--- src/rtl/svc_axi_burst_split_ax.sv ---
// AXI address-channel burst splitter.
// Each accepted request is issued as one or more sub-bursts. A sub-burst is
// limited by the beats left, by MAX_SUB_BEATS, by the INCR address boundary
// and by the WRAP container end.
module svc_axi_burst_split_ax #(
    parameter int AXI_ADDR_WIDTH = 16,
    parameter int AXI_ID_WIDTH   = 4,
    parameter int MAX_SUB_BEATS  = 1,
    parameter int BOUNDARY_BYTES = 4096
) (
    input  logic                      clk,
    input  logic                      rst,
    input  logic                      s_valid,
    input  logic [AXI_ADDR_WIDTH-1:0] s_addr,
    input  logic [AXI_ID_WIDTH-1:0]   s_id,
    input  logic [7:0]                s_len,
    input  logic [2:0]                s_size,
    input  logic [1:0]                s_burst,
    output logic                      s_ready,
    output logic                      m_valid,
    output logic [AXI_ADDR_WIDTH-1:0] m_addr,
    output logic [AXI_ID_WIDTH-1:0]   m_id,
    output logic [7:0]                m_len,
    output logic [2:0]                m_size,
    output logic [1:0]                m_burst,
    output logic                      m_last,
    input  logic                      m_ready
);
    localparam int AW = AXI_ADDR_WIDTH;
    // One extra bit so that "end of container" and boundary distances
    // never wrap inside the limit arithmetic.
    localparam int LW = AW + 1;
    localparam logic [LW-1:0] BND  = LW'(BOUNDARY_BYTES);
    localparam logic [LW-1:0] MAXB = LW'(MAX_SUB_BEATS);

    typedef enum logic {IDLE, ACTIVE} state_t;
    // Reserved bursts and illegal-length WRAPs are folded into K_INCR.
    typedef enum logic [1:0] {K_FIXED, K_INCR, K_WRAP} kind_t;

    state_t state_q, state_d;
    kind_t  kind_q, kind_in;

    logic [AW-1:0]           addr_q, wrap_lo_q;
    logic [LW-1:0]           wrap_end_q;
    logic [AXI_ID_WIDTH-1:0] id_q;
    logic [2:0]              size_q;
    logic [8:0]              rem_q;

    logic [AW-1:0] span, wrap_lo_in;
    logic [LW-1:0] wrap_end_in;
    logic [LW-1:0] addr_x, lim, n, next_addr;
    logic          last, s_hs, m_hs;

    // Decode the incoming request: effective kind and WRAP container
    always_comb begin
        span        = AW'(9'(s_len) + 9'd1) << s_size;
        wrap_lo_in  = s_addr & ~(span - AW'(1));
        wrap_end_in = {1'b0, wrap_lo_in} + {1'b0, span};
        case (s_burst)
            2'b00:   kind_in = K_FIXED;
            2'b10:   kind_in = (s_len == 8'd1 || s_len == 8'd3 ||
                                s_len == 8'd7 || s_len == 8'd15) ? K_WRAP : K_INCR;
            default: kind_in = K_INCR;
        endcase
    end

    // Size the current sub-burst and compute the address after it
    always_comb begin
        addr_x = {1'b0, addr_q};
        case (kind_q)
            K_INCR:  lim = (BND - (addr_x & (BND - LW'(1)))) >> size_q;
            K_WRAP:  lim = (wrap_end_q - addr_x) >> size_q;
            default: lim = '1;
        endcase
        n = LW'(rem_q);
        if (MAXB < n) n = MAXB;
        if (lim < n)  n = lim;
        next_addr = addr_x + (n << size_q);
        last      = (n == LW'(rem_q));
    end

    assign m_valid = (state_q == ACTIVE);
    assign m_addr  = addr_q;
    assign m_id    = id_q;
    assign m_size  = size_q;
    assign m_len   = m_valid ? 8'(n - LW'(1)) : '0;
    assign m_last  = m_valid & last;
    assign m_burst = (m_valid && kind_q != K_FIXED && n != LW'(1)) ? 2'b01 : 2'b00;
    assign m_hs    = m_valid & m_ready;
    assign s_ready = (state_q == IDLE) | (m_hs & last);
    assign s_hs    = s_valid & s_ready;

    // State register
    always_ff @(posedge clk or posedge rst) begin
        if (rst) state_q <= IDLE;
        else     state_q <= state_d;
    end

    // Next-state: a new request taken with the final sub-burst keeps us ACTIVE
    always_comb begin
        state_d = state_q;
        case (state_q)
            IDLE:    if (s_hs) state_d = ACTIVE;
            ACTIVE:  if (m_hs && last && !s_hs) state_d = IDLE;
            default: state_d = IDLE;
        endcase
    end

    // Request capture and per-sub-burst address/remaining-beat update
    always_ff @(posedge clk or posedge rst) begin
        if (rst) begin
            kind_q     <= K_FIXED;
            addr_q     <= '0;
            wrap_lo_q  <= '0;
            wrap_end_q <= '0;
            id_q       <= '0;
            size_q     <= '0;
            rem_q      <= '0;
        end else if (s_hs) begin
            kind_q     <= kind_in;
            addr_q     <= s_addr;
            wrap_lo_q  <= wrap_lo_in;
            wrap_end_q <= wrap_end_in;
            id_q       <= s_id;
            size_q     <= s_size;
            rem_q      <= 9'(s_len) + 9'd1;
        end else if (m_hs) begin
            rem_q <= rem_q - 9'(n);
            if (kind_q == K_WRAP && next_addr == wrap_end_q)
                addr_q <= wrap_lo_q;
            else if (kind_q != K_FIXED)
                addr_q <= next_addr[AW-1:0];
        end
    end
endmodule

--- config.mk ---
export PLATFORM = ihp-sg13g2
export DESIGN_NAME = svc_axi_burst_split_ax
export DESIGN_NICKNAME = d
export VERILOG_FILES = /design/src/rtl/svc_axi_burst_split_ax.sv
export SDC_FILE = /design/constraint.sdc
export NUM_CORES = 1
export LEC_CHECK = 0
export ABC_AREA = 1
export CAP_MARGIN = 25
export CORE_AREA = 24 24 197 200
export DETAILED_ROUTE_END_ITERATION = 8
export DIE_AREA = 0 0 221 224
export DONT_BUFFER_PORTS = 1
export SYNTH_ARGS = -nofsm -noshare
export SYNTH_HDL_FRONTEND = slang
export SYNTH_SLANG_ARGS = --single-unit
--- constraint.sdc ---
create_clock -name clk -period 4.96 [get_ports clk]
set_input_delay 0 -clock clk [delete_from_list [all_inputs] [get_ports clk]]
set_output_delay 0 -clock clk [all_outputs]
set_load 0.1 [all_outputs]
# Word level (Yosys, flattened, before mapping)
# Cells that the tools add are included.
[word_totals]
register_bits = 68
latchBits = 0
mem_bits_rw = 0
mem_bits_ro = 0
output_inout_bits = 36
wordCells = 71
mem_count = 0
[op_classes]
add_sub_neg = 9
multipliers = 0
div = 0
order_cmp = 2
eq_ne = 10
n_shift = 4
n_mux = 16
n_bitwise = 8
n_reduce_logical = 14
[ops]
columns = ["cell", "count"]
rows = [
  ["$mux 16", 4],
  ["$pmux 17 s2", 1],
  ["$shr 17x3->17", 2],
  ["$mux 9", 3],
  ["$add 8x1->9 const B", 2],
  ["$add 16x16->17", 1],
  ["$add 16x17->17", 1],
  ["$eq 17x17->1", 1],
  ["$eq 17x9->1", 1],
  ["$lt 17x17->1", 1],
  ["$mux 17", 1],
  ["$ne 17x1->1 const B", 1],
  ["$shl 17x3->17", 1],
  ["$sub 17x16->17", 1],
  ["$and 16x16->16", 1],
  ["$not 16->16", 1],
  ["$shl 9x3->16", 1],
  ["$sub 16x1->16 const B", 1],
  ["$sub 13x12->14 const A", 1],
  ["$lt 1x9->1 const A", 1],
  ["$sub 9x9->9", 1],
  ["$eq 8x1->1 const B", 1],
  ["$eq 8x2->1 const B", 1],
  ["$eq 8x3->1 const B", 1],
  ["other kinds (19)", 32],
]

# Logic depth before layout (Yosys ltp)
# Gate-level depths: netlist (run 1).
[depth]
depth_word = 13
mapped_depth = 50
depth_no_buf = 48

# Least setup slack after synthesis (run 1)
# Ideal clock, no wire load.
[synth_path]
path_type = "register to register"
startpoint = "reg addr_q[0] (netlist: m_addr[0])"
endpoint = "reg addr_q[3] (netlist: m_addr[3])"
setup_ns = 0.119
t_arrival_ns = 3.850
setup_slack_ns = 0.991
stages_incl_launch_ff = 48
synth_period_minus_slack_ns = 3.969
cell_sequence = "dfrbpq_1 -> buf_8 -> nor2_2 -> nand2_2 -> nor2_2 -> inv_2 -> nor2_2 -> inv_2 -> nor2_2 -> inv_2 -> nor2_2 -> nand2_2 -> nor2_1 -> inv_1 -> a221oi_1 -> nand3b_1 -> a21oi_1 -> nand2_1 -> (+12 left out) -> nand2_2 -> nand2_2 -> nand2_2 -> nand2_2 -> nand2_2 -> nand2_2 -> nand4_1 -> nor3_2 -> nand2_1 -> xnor2_1 -> buf_2 -> nand3_1 -> buf_4 -> buf_8 -> nand2_1 -> nand3_1 -> nand2_1 -> nand2_1"
[synth_via]
elab_chain_cells = 12
elab_cells_between_ends = 22
cone_classes = "3 x add/sub; 1 x order compare; 2 x eq/ne; 3 x shift; 6 x mux; 3 x bitwise; 4 x reduce/logical"
[synth_rtl]
columns = ["item", "line_no", "source"]
rows = [
  ["start, declared", "43", "logic [AW-1:0] addr_q, wrap_lo_q;"],
  ["start signal, assigned", "121", "addr_q <= s_addr;"],
  ["start signal, assigned", "130", "addr_q <= wrap_lo_q;"],
  ["start signal, assigned", "132", "addr_q <= next_addr[AW-1:0];"],
  ["$sub 17x16->17 / $sub 13x12->14 (equally long branches)", "72, 71", ""],
  ["$shr 17x3->17 (on tied branches)", "72, 71", ""],
  ["$pmux 17 s2", "70", "case (kind_q)"],
  ["$lt 17x17->1", "77", "if (lim < n) n = lim;"],
  ["$mux 17", "77", ""],
  ["$shl 17x3->17", "78", "next_addr = addr_x + (n << size_q);"],
  ["$add 16x17->17", "78", ""],
  ["$eq 17x17->1", "129", "if (kind_q == K_WRAP && next_addr == wrap_end_q)"],
  ["$logic_and 1x1->1", "129", ""],
  ["$mux 16", "129", ""],
  ["$mux 16", "127", "end else if (m_hs) begin"],
  ["$mux 16", "119", "end else if (s_hs) begin"],
]
# Parallel ways exist; a longest one is shown, timed or not. The select of a mux whose other input is x is not followed.
# A chain may end at the register's enable or synchronous reset.

# Final worst setup path (run 1)
[layout_path]
startpoint = "reg addr_q[1] (netlist: m_addr[1])"
endpoint = "reg addr_q[6] (netlist: m_addr[6])"
# The elaborated chain is that of the path after synthesis.

==> results.ini, run 1 <==
[routing]
route.detailed.drc=0
wl_per_cell_microns=23.3
vias=6814
wl_metal4_mm=1.01
wl_metal3_mm=12.0
drtPass1Iterations=5
drt-initial-drc-count=433
routed_via_density=5.90
drt.antenna.violating_nets=0
wl_mm=26.8
wl_metal2_mm=13.8

[finish]
final_area_sq_um=13300
final.fill_count=1893
drive_above_1_share=0.0693
area_delta_synth_final_pct=13.8
n_antenna_cell=0
nets=1181

[grt]
grt_overflow=0
antenna_found_initial=0
gr-usage-all-layers=0.0722
grt_max_degree=17
grt_pass1_wl_mm=41.9
grt_pass1_vias=6748

[clock_network]
cts_tree=built
h-tree-depth=4
clk_path_buf_depth=2
clock_latency_ns=0.30
cts_buffers=17
clkSlewWorstSetupHoldPaths_ns=0.03
clock-root-buffer=buf_8
clock_sinks=68

[power]
clockPowerShare=0.196
power_switching_share=0.412
p_leak_nw=1060
peakVddDrop_mv=9.87
power_w=0.00358
p_sw_w=0.00148
internal_power_w=0.00210
comb_power_share=0.446
pwr-share-seq=0.359
powerDensity_nw_per_um2=268

[timing]
finalSetupViolCount=0
holdWs_ns=0.0153
relSlewSlack=0.655
max_freq_mhz=224
setup_tns_ns=0
layout_min_cycle_time_ns=4.46
final_hold_viol_count=0
fanout_violations=1
slew_violations=0
setup_slack_ns=0.500
clock_skew_ns=0.0127
fin_crit_sh=0.899
tightest_slew_ns=0.865

[yosys]
syn_inst=1057
synth.area.top_cells=dfrbpq_1, nand2_1, a21oi_1
synth_compound_area_frac=0.164
synth_comb_area_leader=simple AND/OR/NAND/NOR gates
synth.top_cell.area_share=0.284
ys_types=33
syn-cell-area_sq_um=11700
synth_top_area_cell=dfrbpq_1
yosys.area_share.simple=0.375
syn-num-nets=1094
synth_seq_cells=68
ys_seq_area_frac=0.284
synthMuxAreaShare=0.0139
synth.avg_cell_area_sq_um=11.1
synth-main-ff-cell=dfrbpq_1
yosysWarnings=1
synth_xor_area_frac=0.0495

[placed_design]
place_congestion=0.508
dp_hpwl_mm=21.7
placed_area_sq_um=11800
port-buffer-count=0
pre_cts_slack_ns=0.135

[floorplanning]
num_rows=45
num_tap_cells=0
initial_core_util=0.399
die_h_microns=224
fp.dieW_microns=221
ios=73
coreArea_sq_um=29400
dieArea_sq_um=49500

[worst_setup_path]
slowest_delay_ns=0.25
startpoint=m_addr[1]
timing.rr.end=m_addr[6]
worstPathRequired_ns=5.14
critPathLaunchType=register
setup.worst_path.end_class=register
crit_fanout=8
cpMostUsedCell=nand2_2
cp.depth=46
r2r_slack_ns=0.50
rr_worst_depth=46
setup.worst_path.class=reg -> reg
path_delay_family=simple AND/OR/NAND/NOR gates
cpMaxStageDelayCell=dfrbpq_1
arrival_ns=4.64
critPathBufInv=9
rr_startpoint=m_addr[1]

[outcome]
status=finished, violations left
violations=max-fanout violations

[hold_path]
min-delay-start=m_ready
min_to=rem_q[2]
holdPathStages=3
holdCritPathClass=in -> reg

[flow_run]
maxCapViolations=0

==> state kept, by name, indices dropped and copies added (netlist names) <==
register and cells:
m_addr 16, m_valid 1, rem_q 9, m_id 4
wrap_lo_q 16, wrap_end_q 17, m_size 3, kind_q 2
==> synth_stat cells (9+ instances only) <==
library cell  instances
a21o_1               17
a21oi_1              97
buf_1                46
dfrbpq_1             68
inv_1               143
mux2_1                9
nand2_1             207
nand2_2              28
nand2b_1             18
nand3_1              82
nand4_1              24
nor2_1              112
nor2_2                9
nor3_1               12
o21ai_1              79
or2_1                10
xnor2_1              36
==> area by class of cell <==
type	instances	area, sq um	area share
Tie cell	1	7.26	0.000544
Inverter	149	824	0.0617
Multi-Input combinational cell	781	7080	0.530
Clock inverter	12	65.3	0.00489
Timing Repair Buffer	126	1290	0.0967
Clock buffer	17	749	0.0562
Sequential cell	68	3330	0.250
==> power by group through the flow <==
stage / Clock, W / Combinational, W / Sequential, W
after floorplan: 0 / 0.00113 / 0.00142
after global placement: 0 / 0.00154 / 0.00129
after detailed placement: 0 / 0.00155 / 0.00129
after CTS: 0.000706 / 0.00158 / 0.00129
after global routing: 0.000733 / 0.00178 / 0.00131
final: 0.000701 / 0.00160 / 0.00128
==> worst max-delay path by stage <==
stage                      to  slack [ns]
finish              m_addr[6]        0.50
global route        m_addr[7]       -0.05
CTS                 m_addr[1]        0.11
detailed placement  m_addr[1]        0.13
global placement    m_addr[1]        0.23
floorplan           m_addr[3]        0.99
==> cells by family after synthesis <==
family,after synthesis
simple gates,530
buf+inv,207
compound gates,202
flops,68
xor+xnor,40
mux,9
other cells,1
==> layer usage <==
metal,track usage,vias up,share of wire
Metal5,0,-,0.00041
Metal4,0,2,0.038
Metal3,0.119,168,0.45
Metal2,0.175,3017,0.51
Metal1,-,3627,-
==> cells in the final DEF (no fill, tap or decap), drive strengths merged, types with 3 or more instances in the layout <==
| cell | Yosys | layout |
|---|---|---|
| buf | 58 | 107 |
| nor3 | 16 | 16 |
| o21ai | 79 | 79 |
| dlygate4sd3 | 0 | 36 |
| nand3 | 82 | 82 |
| nor2b | 9 | 9 |
| nor2 | 121 | 121 |
| xor2 | 4 | 4 |
| inv | 149 | 161 |
| xnor2 | 36 | 36 |
| nand2b | 19 | 19 |
| a21oi | 98 | 98 |
| or2 | 10 | 10 |
| a221oi | 3 | 3 |
| mux2 | 9 | 9 |
| nand2 | 235 | 235 |
| a21o | 17 | 17 |
| a22oi | 5 | 5 |
| and2 | 7 | 7 |
| dfrbpq | 68 | 68 |
| nand3b | 6 | 6 |
| nand4 | 24 | 24 |
==> worst min-delay path: stages <==
cell and delay (ns):
nand2_1 0.04, o21ai_1 0.16, o21ai_1 0.08
==> what timing repair did <==
item	CTS	global route
setup buffers	0	18
setup endpoints to repair	0	16
hold endpoints to repair	59	2
gates resized for setup	0	7
hold buffers	34	2
==> stage by stage <==
| stage | utilization | std cells |
|---|---|---|
| 3_5_place_dp | 0.401 | 1071 |
| 5_1_grt | 0.454 | 1154 |
| 3_3_place_gp | 0.401 | 1071 |
| 6_report | 0.454 | 1154 |
| 2_1_floorplan | - | 1057 |
| 4_1_cts | 0.447 | 1134 |
No activity file was read; power rests on OpenSTA's default activity.
==> run 2: changes to the inputs <==
Settings changed: CORE_AREA 24 24 197 200 to 24 24 172 175, DIE_AREA 0 0 221 224 to 0 0 196 199, PLACE_DENSITY set to 0.7.
==> results.ini, run 2 (synthesis gave the netlist of run 1 again) <==
[outcome]
status=finished, violations left
violations=max-fanout violations

[power]
power_switching_share=0.415
comb_power_share=0.429
p_leak_nw=601
p_sw_w=0.00148
internal_power_w=0.00208
clockPowerShare=0.197
pwr-share-seq=0.374
peakVddDrop_mv=7.92
powerDensity_nw_per_um2=272
power_w=0.00356

[routing]
drt.antenna.violating_nets=0
vias=6768
wl_mm=26.5
routed_via_density=5.99
wl_per_cell_microns=23.5
drtPass1Iterations=5
drt-initial-drc-count=380
route.detailed.drc=0

[worst_setup_path]
arrival_ns=4.61
cpMaxStageDelayCell=buf_1
cpMostUsedCell=nand2_2
critPathLaunchType=register
crit_fanout=8
setup.worst_path.class=reg -> reg
setup.worst_path.end_class=register
worstPathRequired_ns=5.14
slowest_delay_ns=0.46

[clock_network]
clock_sinks=68
clock_latency_ns=0.29
cts_hold_buf=32
clock-root-buffer=buf_8
clk_path_buf_depth=2
cts_tree=built
clkSlewWorstSetupHoldPaths_ns=0.03
h-tree-depth=4
cts_buffers=17
cts_setup_buffers=0
cts_resized=0

[timing]
rsz0062_at_grt=no
layout_min_cycle_time_ns=4.43
relSlewSlack=0.660
max_freq_mhz=225
setup_tns_ns=0
fanout_violations=1
final_hold_viol_count=0
tightest_slew_ns=0.853
finalSetupViolCount=0
clock_skew_ns=0.00357
slew_violations=0
fin_crit_sh=0.894
setup_slack_ns=0.525

[floorplanning]
die_h_microns=199
fp.dieW_microns=196
dieArea_sq_um=39000
ios=73
num_tap_cells=0
initial_core_util=0.538
coreArea_sq_um=21800
num_rows=39

[placed_design]
pre_cts_slack_ns=0.514
port-buffer-count=0
dp.cells=1068
place_congestion=0.504
dp_hpwl_mm=21.2

[grt]
grt_overflow=0
grt_max_degree=17
gr-usage-all-layers=0.0919
grt_pass1_vias=6773
grt_pass1_wl_mm=42.0
antenna_found_initial=0

[flow_run]
maxCapViolations=0

[hold_path]
holdCritPathClass=in -> reg

[finish]
drive_above_1_share=0.0638
regArea_sq_um=3330
n_antenna_cell=0
nets=1156
final.fill_count=1304
largest_register_ffs=17
multi_input_area_sq_um=7070
most-common-layout-cells=nand2_1, inv_1, nor2_1, a21oi_1, nand3_1
area_delta_synth_final_pct=11.8
layout_commonest_cell=nand2_1
finalNonFillerCells=1129
largest_register=wrap_end_q

-- run 2: changes by cell type in the layout (fill, tap and decap cells not counted) --
| cell | change |
|---|---|
| buf_8 | +1 |
| dlygate4sd3_1 | -4 |
| buf_2 | -4 |
| nor2_1 | +1 |
| inv_2 | -1 |
| buf_4 | -3 |
| buf_1 | -15 |
| nor2_2 | -1 |
| inv_1 | +1 |
-- run 2: metal layers --
metal,wire [microns],up-vias,global-route usage,part of all wire
Metal3,11900,175,0.150,0.45
Metal4,1020,2,0.00160,0.038
Metal2,13600,3015,0.224,0.51
Metal5,43,-,0,0.0016
Metal1,-,3576,-,-
-- run 2: worst paths after layout --
kind	start	end	slack, ns	depth (start not counted)
min in group asynchronous	rst	wrap_lo_q[13]	0.34	2
min reg2reg	wrap_lo_q[2]	wrap_lo_q[2]	0.29	2
max	m_addr[3]	m_addr[4]	0.53	38
min	s_size[1]	wrap_lo_q[0]	0.01	4
max in group asynchronous	rst	wrap_end_q[7]	3.79	6
max reg2reg	m_addr[3]	m_addr[4]	0.53	38
-- run 2: power groups by stage --
stage / registers, W / logic, W / clock network [W]
2_1_floorplan: 0.00142 / 0.00113 / 0
3_3_place_gp: 0.00134 / 0.00147 / 0
3_5_place_dp: 0.00134 / 0.00149 / 0
4_1_cts: 0.00133 / 0.00152 / 0.000706
5_1_grt: 0.00136 / 0.00169 / 0.000732
6_report: 0.00133 / 0.00153 / 0.000701
-- run 2: stage by stage --
| step | utilization | hold WS [ns] | instance area (sq um) |
|---|---|---|---|
| after detailed placement | 0.540 | 0.111 | 11800 |
| after global routing | 0.601 | 0.0216 | 13100 |
| final | 0.601 | 0.0106 | 13100 |
| after global placement | 0.540 | 0.111 | 11800 |
| after floorplan | - | 0.105 | 11700 |
| after CTS | 0.601 | 0.000751 | 13100 |
-- run 2: worst max-delay path: cells and delay by family (launching register included) --
kind / cells / cell delay, ns
buf+inv: 3 / 0.77
compound gates: 6 / 0.50
flops: 1 / 0.22
xor+xnor: 1 / 0.15
simple gates: 28 / 2.65
-- run 2: cell type report --
| class | count | share of cell area |
|---|---|---|
| Inverter | 149 | 0.0627 |
| Clock buffer | 17 | 0.0572 |
| Tie cell | 1 | 0.000554 |
| Timing Repair Buffer | 101 | 0.0808 |
| Clock inverter | 12 | 0.00498 |
| Multi-Input combinational cell | 781 | 0.540 |
| Sequential cell | 68 | 0.254 |
==> run 3: changes to the inputs <==
Settings changed: CORE_AREA 24 24 172 175 to 24 24 129 235, DIE_AREA 0 0 196 199 to 0 0 153 259, GPL_TIMING_DRIVEN set to 0.
==> results.ini, run 3 (synthesis gave the netlist of run 1 again) <==
[outcome]
status=finished, violations left
violations=max-fanout violations

[grt]
grt_max_degree=17
grt_pass1_vias=6819
grt_overflow=0
grt_pass1_wl_mm=47.2
antenna_found_initial=0
gr-usage-all-layers=0.108

[placed_design]
place_congestion=0.503
dp.cells=1096
dp_hpwl_mm=24.8
pre_cts_slack_ns=-0.366
placed_area_sq_um=12000
port-buffer-count=0

[timing]
rsz0062_at_grt=yes
setup_slack_ns=0.287
layout_min_cycle_time_ns=4.67
max_freq_mhz=214
final_hold_viol_count=0
fin_crit_sh=0.942
relSlewSlack=0.476
tightest_slew_ns=1.31
clock_skew_ns=0.0106
slew_violations=0
fanout_violations=1
finalSetupViolCount=0

[floorplanning]
num_rows=55
dieArea_sq_um=39600
num_tap_cells=0
die_h_microns=259
coreArea_sq_um=21800
initial_core_util=0.539
fp.dieW_microns=153
ios=73

[finish]
largest_register_ffs=17
finalNonFillerCells=1209
most-common-layout-cells=nand2_1, inv_1, buf_1, nor2_1, a21oi_1
drive_above_1_share=0.102
layout_commonest_cell=nand2_1
final_core_util=0.639
nets=1236
area_delta_synth_final_pct=18.6
n_antenna_cell=0
final_area_sq_um=13900
largest_register=wrap_end_q

[routing]
wl_mm=31.6
drt.antenna.violating_nets=0
route.detailed.drc=0
routed_via_density=6.22
wl_per_cell_microns=26.1
drtPass1Iterations=5
drt-initial-drc-count=597
vias=7519

[clock_network]
clkSlewWorstSetupHoldPaths_ns=0.03
h-tree-depth=4
cts_buffers=17
clock_sinks=68
clock_latency_ns=0.30
clock-root-buffer=buf_8
clk_path_buf_depth=2
cts_tree=built

[power]
internal_power_w=0.00218
powerDensity_nw_per_um2=268
peakVddDrop_mv=4.97
power_switching_share=0.415
p_leak_nw=560
clockPowerShare=0.190
pwr-share-seq=0.390
p_sw_w=0.00155
comb_power_share=0.420

[worst_setup_path]
cpMaxStageDelayCell=dfrbpq_2
critPathLaunchType=register
setup.worst_path.end_class=register
slowest_delay_ns=0.31
arrival_ns=4.85
crit_fanout=8
setup.worst_path.class=reg -> reg
worstPathRequired_ns=5.14
cpMostUsedCell=nand2_2

[flow_run]
maxCapViolations=0

[hold_path]
holdCritPathClass=in -> reg

-- run 3: final cells by class --
class | instances | area, sq um
flip-flops and latches | 68 | 3340
inverters | 149 | 827
clock buffers | 17 | 749
fillers | 1243 | 7840
repair buffers | 123 | 1260
multi-input cells | 781 | 7130
plain buffers | 58 | 523
clock inverters | 12 | 65.3
tie cells | 1 | 7.26
-- run 3: worst max-delay path: cells and delay by family (launching register included) --
family	cells	cell delay (ns)
simple gates	38	3.08
buf+inv	8	0.89
compound gates	2	0.26
flops	1	0.31
-- run 3: per-layer routing --
| layer | wire [microns] | up-vias | global-route usage |
|---|---|---|---|
| Metal1 | - | 3741 | - |
| Metal2 | 16700 | 3394 | 0.305 |
| Metal3 | 11200 | 380 | 0.132 |
| Metal4 | 3740 | 4 | 0.0211 |
| Metal5 | 6 | - | 0 |
-- run 3: per-stage QoR --
step           setup TNS (ns)  hold slack (ns)  total power [W]
2_1_floorplan               0            0.105          0.00255
5_1_grt                -0.563           0.0416          0.00396
3_3_place_gp           -0.929            0.116          0.00284
3_5_place_dp            -6.08            0.118          0.00288
4_1_cts                     0           0.0179          0.00363
6_report                    0           0.0370          0.00373
-- run 3: path summary, 6_finish.rpt --
path / slack (ns) / depth (start not counted) / endpoint / startpoint
max reg2reg: 0.29 / 48 / m_addr[3] / m_addr[0]
max: 0.29 / 48 / m_addr[3] / m_addr[0]
min: 0.04 / 3 / m_size[1] / s_size[1]
min in group asynchronous: 0.12 / 2 / wrap_end_q[9] / rst
min reg2reg: 0.29 / 2 / wrap_lo_q[13] / wrap_lo_q[13]
max in group asynchronous: 4.22 / 4 / wrap_lo_q[6] / rst
-- run 3: what timing repair did --
action                                  CTS  global route
pin swaps                                 4            19
endpoints found under the setup margin   35            53
gates cloned                              0             0
endpoints found under the hold margin    49             0
hold buffers                             31             0
gates resized for setup                   8            39
setup buffers                             8            45
-- run 3: power groups by stage --
stage | combinational (W) | sequential (W) | clock, W
finish | 0.00157 | 0.00145 | 0.000707
CTS | 0.00146 | 0.00146 | 0.000711
global route | 0.00175 | 0.00148 | 0.000737
floorplan | 0.00113 | 0.00142 | 0
detailed placement | 0.00142 | 0.00146 | 0
global placement | 0.00138 | 0.00146 | 0
